===== src/rtl/hbm_rd_req.sv =====
// rtl/hbm_rd_req.sv - HBM AXI3 read-request generator interleaving bursts from two regions
module hbm_rd_req #(
  parameter int                  ADDR_WIDTH      = 33,
  parameter int                  ID_WIDTH        = 6,
  parameter int                  BURST_LEN       = 8,
  parameter int                  MAX_OUTSTANDING = 16,
  parameter logic [ID_WIDTH-1:0] A_TAG           = 6'd0,
  parameter logic [ID_WIDTH-1:0] B_TAG           = 6'd1
) (
  input  logic                  clk,
  input  logic                  rst_n,
  input  logic                  start,
  input  logic [ADDR_WIDTH-1:0] a_base_addr,
  input  logic [ADDR_WIDTH-1:0] b_base_addr,
  input  logic [31:0]           a_length,
  input  logic [31:0]           b_length,
  output logic                  m_axi_ARVALID,
  input  logic                  m_axi_ARREADY,
  output logic [ADDR_WIDTH-1:0] m_axi_ARADDR,
  output logic [3:0]            m_axi_ARLEN,
  output logic [ID_WIDTH-1:0]   m_axi_ARID,
  output logic [2:0]            m_axi_ARSIZE,
  output logic [1:0]            m_axi_ARBURST,
  input  logic                  rd_burst_done,
  output logic                  busy,
  output logic                  done,
  output logic [31:0]           ar_a_counter,
  output logic [31:0]           ar_b_counter,
  output logic [4:0]            outstanding
);

  localparam int         BEAT_W      = 27;
  localparam logic [1:0] S_IDLE      = 2'd0;
  localparam logic [1:0] S_ISSUE     = 2'd1;
  localparam logic [1:0] S_DRAIN     = 2'd2;
  localparam logic [4:0] BURST_BEATS = 5'(BURST_LEN);
  localparam logic [4:0] MAX_OUT     = 5'(MAX_OUTSTANDING);

  logic [1:0]            state_q, state_d;
  logic [ADDR_WIDTH-1:0] a_addr_q, a_addr_d, b_addr_q, b_addr_d;
  logic [BEAT_W-1:0]     a_rem_q, a_rem_d, b_rem_q, b_rem_d;
  logic                  turn_b_q, turn_b_d;
  logic                  arvalid_q, arvalid_d;
  logic [ADDR_WIDTH-1:0] araddr_q, araddr_d;
  logic [3:0]            arlen_q, arlen_d;
  logic [ID_WIDTH-1:0]   arid_q, arid_d;
  logic                  ar_is_b_q, ar_is_b_d;
  logic [4:0]            out_q, out_d;
  logic [31:0]           a_cnt_q, a_cnt_d, b_cnt_q, b_cnt_d;
  logic                  done_q, done_d;

  logic                  ar_hs;
  logic                  pick_b;
  logic [BEAT_W-1:0]     sel_rem;
  logic [4:0]            beats;
  logic [ADDR_WIDTH-1:0] step_bytes;
  logic                  work_left;
  logic                  slot_free;
  logic                  load;
  logic                  unused_len_bits;

  // Lengths are whole 32-byte beats, so their low bits carry no information.
  assign unused_len_bits = ^{a_length[4:0], b_length[4:0]};

  assign ar_hs      = arvalid_q & m_axi_ARREADY;
  assign pick_b     = (a_rem_q == '0) || (turn_b_q && (b_rem_q != '0));
  assign sel_rem    = pick_b ? b_rem_q : a_rem_q;
  assign beats      = (sel_rem >= BEAT_W'(BURST_LEN)) ? BURST_BEATS : sel_rem[4:0];
  assign step_bytes = ADDR_WIDTH'({beats, 5'b0_0000});
  assign work_left  = (a_rem_q != '0) || (b_rem_q != '0);
  assign slot_free  = !arvalid_q || ar_hs;
  // Capacity is judged on next-cycle occupancy so a freshly presented request never exceeds the limit.
  assign load       = (state_q == S_ISSUE) && slot_free && work_left && (out_d < MAX_OUT);

  always_comb begin
    out_d = out_q;
    if (ar_hs && !rd_burst_done) begin
      out_d = out_q + 5'd1;
    end else if (!ar_hs && rd_burst_done && (out_q != 5'd0)) begin
      out_d = out_q - 5'd1;
    end
  end

  always_comb begin
    state_d   = state_q;
    a_addr_d  = a_addr_q;
    b_addr_d  = b_addr_q;
    a_rem_d   = a_rem_q;
    b_rem_d   = b_rem_q;
    turn_b_d  = turn_b_q;
    arvalid_d = arvalid_q;
    araddr_d  = araddr_q;
    arlen_d   = arlen_q;
    arid_d    = arid_q;
    ar_is_b_d = ar_is_b_q;
    a_cnt_d   = a_cnt_q;
    b_cnt_d   = b_cnt_q;
    done_d    = 1'b0;

    if (ar_hs) begin
      if (ar_is_b_q) b_cnt_d = b_cnt_q + 32'd1;
      else           a_cnt_d = a_cnt_q + 32'd1;
    end

    case (state_q)
      S_IDLE: begin
        if (start) begin
          a_addr_d = a_base_addr;
          b_addr_d = b_base_addr;
          a_rem_d  = a_length[31:5];
          b_rem_d  = b_length[31:5];
          turn_b_d = 1'b0;
          a_cnt_d  = 32'd0;
          b_cnt_d  = 32'd0;
          state_d  = ((a_length[31:5] != '0) || (b_length[31:5] != '0)) ? S_ISSUE : S_DRAIN;
        end
      end
      S_ISSUE: begin
        if (slot_free) arvalid_d = 1'b0;
        if (ar_hs && !work_left) state_d = S_DRAIN;
        // Remaining beats and region address are committed when the request is presented.
        if (load) begin
          arvalid_d = 1'b1;
          araddr_d  = pick_b ? b_addr_q : a_addr_q;
          arlen_d   = 4'(beats - 5'd1);
          arid_d    = pick_b ? B_TAG : A_TAG;
          ar_is_b_d = pick_b;
          turn_b_d  = !pick_b;
          if (pick_b) begin
            b_rem_d  = b_rem_q - BEAT_W'(beats);
            b_addr_d = b_addr_q + step_bytes;
          end else begin
            a_rem_d  = a_rem_q - BEAT_W'(beats);
            a_addr_d = a_addr_q + step_bytes;
          end
        end
      end
      S_DRAIN: begin
        if (out_d == 5'd0) begin
          state_d = S_IDLE;
          done_d  = 1'b1;
        end
      end
      default: state_d = S_IDLE;
    endcase
  end

  always_ff @(posedge clk) begin
    if (!rst_n) begin
      state_q   <= S_IDLE;
      a_addr_q  <= '0;
      b_addr_q  <= '0;
      a_rem_q   <= '0;
      b_rem_q   <= '0;
      turn_b_q  <= 1'b0;
      arvalid_q <= 1'b0;
      araddr_q  <= '0;
      arlen_q   <= '0;
      arid_q    <= '0;
      ar_is_b_q <= 1'b0;
      out_q     <= '0;
      a_cnt_q   <= '0;
      b_cnt_q   <= '0;
      done_q    <= 1'b0;
    end else begin
      state_q   <= state_d;
      a_addr_q  <= a_addr_d;
      b_addr_q  <= b_addr_d;
      a_rem_q   <= a_rem_d;
      b_rem_q   <= b_rem_d;
      turn_b_q  <= turn_b_d;
      arvalid_q <= arvalid_d;
      araddr_q  <= araddr_d;
      arlen_q   <= arlen_d;
      arid_q    <= arid_d;
      ar_is_b_q <= ar_is_b_d;
      out_q     <= out_d;
      a_cnt_q   <= a_cnt_d;
      b_cnt_q   <= b_cnt_d;
      done_q    <= done_d;
    end
  end

  assign m_axi_ARVALID = arvalid_q;
  assign m_axi_ARADDR  = araddr_q;
  assign m_axi_ARLEN   = arlen_q;
  assign m_axi_ARID    = arid_q;
  assign m_axi_ARSIZE  = 3'b101;
  assign m_axi_ARBURST = 2'b01;
  assign busy          = (state_q != S_IDLE);
  assign done          = done_q;
  assign ar_a_counter  = a_cnt_q;
  assign ar_b_counter  = b_cnt_q;
  assign outstanding   = out_q;

endmodule


===== config.mk =====
export PLATFORM = ihp-sg13g2
export DESIGN_NAME = hbm_rd_req
export DESIGN_NICKNAME = d
export VERILOG_FILES = /design/src/rtl/hbm_rd_req.sv
export SDC_FILE = /design/constraint.sdc
export NUM_CORES = 1
export LEC_CHECK = 0
export ABC_AREA = 1
export BUFFER_PORTS_ARGS = -buffer_cell sg13g2_buf_2
export CAP_MARGIN = 40
export CORE_UTILIZATION = 52
export DETAILED_ROUTE_END_ITERATION = 12
export PLACE_DENSITY = 0.79
export SETUP_SLACK_MARGIN = 0.02
export SLEW_MARGIN = 25
export SYNTH_ARGS = -nofsm -noshare
export SYNTH_HDL_FRONTEND = slang
export SYNTH_SLANG_ARGS = --single-unit

===== constraint.sdc =====
create_clock -name clk -period 3 [get_ports clk]
set_input_delay 0.45 -clock clk [delete_from_list [all_inputs] [get_ports clk]]
set_output_delay 0.45 -clock clk [all_outputs]
set_load 0.1 [all_outputs]

==> metrics.yaml <==
setup_path:
  cp_max_fo: 4
  critical_path.slowest_cell: "dfrbpq_2"
  crit_required_ns: 3.16
  start_kind: "flop"
  worst_setup_path_end_kind: "flop"
  timing.rr.start: "b_rem_q[12]"
  arrival_ns: 3.29
  crit_end: "a_addr_q[11]"
  crit_type: "reg2reg"
  startpoint: "b_rem_q[12]"
  crit_top_cell: "buf_1"
  reg2regPathDepth: 37
  regToRegEndpoint: "a_addr_q[11]"
  slowest_delay_ns: 0.19
  r2r_slack_ns: -0.13
synthesis:
  ys.flop_type: "dfrbpq_1"
  yosysTopAreaCell: "dfrbpq_1"
  yosys.area_share.simple: 0.281
  synth_comb_area_leader: "simple AND/OR/NAND/NOR gates"
  ys_warn_count: 1
  synth_compound_area_frac: 0.159
  muxShareOfSynthArea: 0
  synth.avg_cell_area_sq_um: 13.7
  ys_types: 35
  synth_xor_area_frac: 0.0228
  synth_cells: 1817
  synthesis.area_sq_um: 24800
  ys_seq_elements: 232
  synth_top_area_share: 0.458
  ys_seq_area_frac: 0.458
  synthTopCellsByArea: "dfrbpq_1 (46%), a21oi_1 (7.3%), o21ai_1 (7.1%)"
layout:
  drive_gt1_frac: 0.201
  syn_to_final_growth_pct: 32.7
  fin_nets: 2732
  stdcell_area_sq_um: 32900
  num_antenna_cells: 0
global_routing:
  grt_usage: 0.123
  overflow: 0
  grt_pass1_vias: 14300
  grt_first_pass_wirelength_um: 94700
  grt_antenna_before_repair: 0
  grt_max_degree: 9
timing:
  max_slew_margin: 0.832
  rsz0062_at_grt: "true"
  period_share: 1.04
  hold_viol: 0
  min_period_ns: 3.13
  max_freq_mhz: 320
  worstMarginPinSlew_ns: 0.421
  drv_fanout: 0
  fin_worst_skew_ns: 0.00876
  fin_setup_tns_ns: -1.65
  report.final.setup_viol: 25
  finalWorstSetupSlack_ns: -0.128
  slew_viol_final: 0
floorplan:
  n_tap_cell: 0
  rows: 57
  fp.dieH_um: 253
  initial_core_util: 0.528
  core_area_sq_um: 47000
  dieArea_sq_um: 64200
  ios: 255
  die_x_um: 253
drt:
  drt_iter0_markers: 1192
  avgRoutedWirePerCell_um: 24.0
  wl_um: 62500
  first_pass_iters: 5
  viasPerCell: 5.72
  drc: 0
  ant_nets: 0
  vias: 14900
worst_hold_path:
  min_path_type: "reg2reg"
clock_tree:
  htreeDepth: 3
  clkSinkCount: 232
  clk_path_buf_depth: 3
  cts_tree: "done"
  cts_buffers: 38
  cts_hold_buffers: 0
  clk_latency_ns: 0.29
  cts.clk_slew.worst_paths_ns: 0.03
  clockRootBuffer: "buf_8"
pwr:
  irDropWorstVdd_mv: 10.9
  leakagePower_nw: 1070
  power.total_mw: 15.5
  power_density_nw_per_um2: 470
placed_design:
  placed_area_sq_um: 29400
  dp_hpwl_um: 47000
  numPortBuffers: 234
  place.gp.congestion: 0.558
  place_ws_ns: -0.165
flow_run:
  maxCapViolCount: 0
run_status:
  violations: "negative setup slack"
  status: "complete, but fails checks"
[how the worst min path moves through the flow]
stage / start / to / slack (ns) / cells past startpoint
2_1_floorplan: b_addr_q[0] / b_addr_q[0] / 0.27 / 2
3_3_place_gp: m_axi_ARLEN[3] / m_axi_ARLEN[3] / 0.28 / 1
3_5_place_dp: m_axi_ARLEN[3] / m_axi_ARLEN[3] / 0.28 / 1
4_1_cts: m_axi_ARLEN[3] / m_axi_ARLEN[3] / 0.29 / 1
5_1_grt: a_base_addr[3] / a_addr_q[3] / 0.29 / 3
6_report: m_axi_ARLEN[3] / m_axi_ARLEN[3] / 0.29 / 1
[what timing repair did]
item                                   4_1_cts  5_1_grt
setup buffers                              120       90
setup endpoints to repair                   19      117
endpoints found under the hold margin        0        0
pin swaps                                   23       59
resized for setup                           19      147
[sequential cells by signal (all words and copies together), names as in the netlist]
name,cells
m_axi_ARVALID,1
state_q,2
m_axi_ARLEN,4
ar_b_counter,32
m_axi_ARID,1
b_rem_q,27
done,1
a_rem_q,27
ar_a_counter,32
a_addr_q,33
m_axi_ARADDR,33
b_addr_q,33
turn_b_q,1
outstanding,5
[report_power, final]
part           switching, mW  internal (mW)
clock network          0.937           1.77
registers              0.481           5.51
logic                   4.44           2.35
total                   5.86           9.63
[cell type report]
| cell class | count | area [sq um] |
|---|---|---|
| Clock buffer | 41 | 1660 |
| Fill cell | 2292 | 14000 |
| Inverter | 202 | 1170 |
| Multi-Input combinational cell | 1282 | 12000 |
| Sequential cell | 232 | 11400 |
| Tie cell | 242 | 1760 |
| Timing Repair Buffer | 599 | 5000 |
[layer usage]
metal / global-route usage / wire (um)
Metal3: 0.176 / 24800
Metal4: 0.0125 / 4790
Metal5: 0 / 81
Metal2: 0.320 / 32800
[kinds of logic after synthesis]
group | Yosys count
AND/OR/NAND/NOR | 820
buffers and inverters | 301
other | 2
XOR/XNOR | 39
AO/OA/AOI/OAI | 423
flip-flops | 232
[layout by cell type (no fill, tap or decap), types with 3 or more instances in the layout]
cell / instances
nor2b_2: 21
a21oi_2: 13
tielo: 7
tiehi: 235
xnor2_1: 34
dfrbpq_2: 6
a21oi_1: 186
nor3_2: 13
inv_1: 170
and3_1: 6
nor3_1: 70
buf_2: 261
a21o_1: 23
and2_1: 8
nand2_1: 176
buf_1: 327
nand3_1: 111
nor4_1: 16
buf_16: 32
buf_8: 20
a22oi_1: 5
nand2b_1: 60
nor2_1: 158
nand4_1: 24
a221oi_1: 3
nand3b_1: 7
nand2_2: 66
nor2_2: 54
xor2_1: 5
inv_2: 28
o21ai_1: 193
dfrbpq_1: 226
inv_4: 4
nor2b_1: 24
[Yosys cell counts, types with 34 or more instances]
master    count
nand2b_1     61
nor2b_1      34
dfrbpq_1    232
xnor2_1      34
nor2_1      201
nand2_1     212
nand3_1     111
inv_1       195
buf_1        91
nor3_1       77
a21oi_1     199
o21ai_1     193
[critical path, delay by kind of cell, from the launching register on]
| kind | cells | cell delay, ns |
|---|---|---|
| buffers and inverters | 17 | 1.23 |
| AND/OR/NAND/NOR | 16 | 1.20 |
| AO/OA/AOI/OAI | 4 | 0.37 |
| flip-flops | 1 | 0.19 |
[stage by stage]
| step | hold WS (ns) | util | cells |
|---|---|---|---|
| final | 0.286 | 0.701 | 2598 |
| after global routing | 0.288 | 0.701 | 2598 |
| after CTS | 0.286 | 0.682 | 2549 |
| after detailed placement | 0.277 | 0.626 | 2388 |
| after global placement | 0.277 | 0.626 | 2388 |
| after floorplan | 0.269 | - | 2057 |
(Power assumes the default switching activity.)
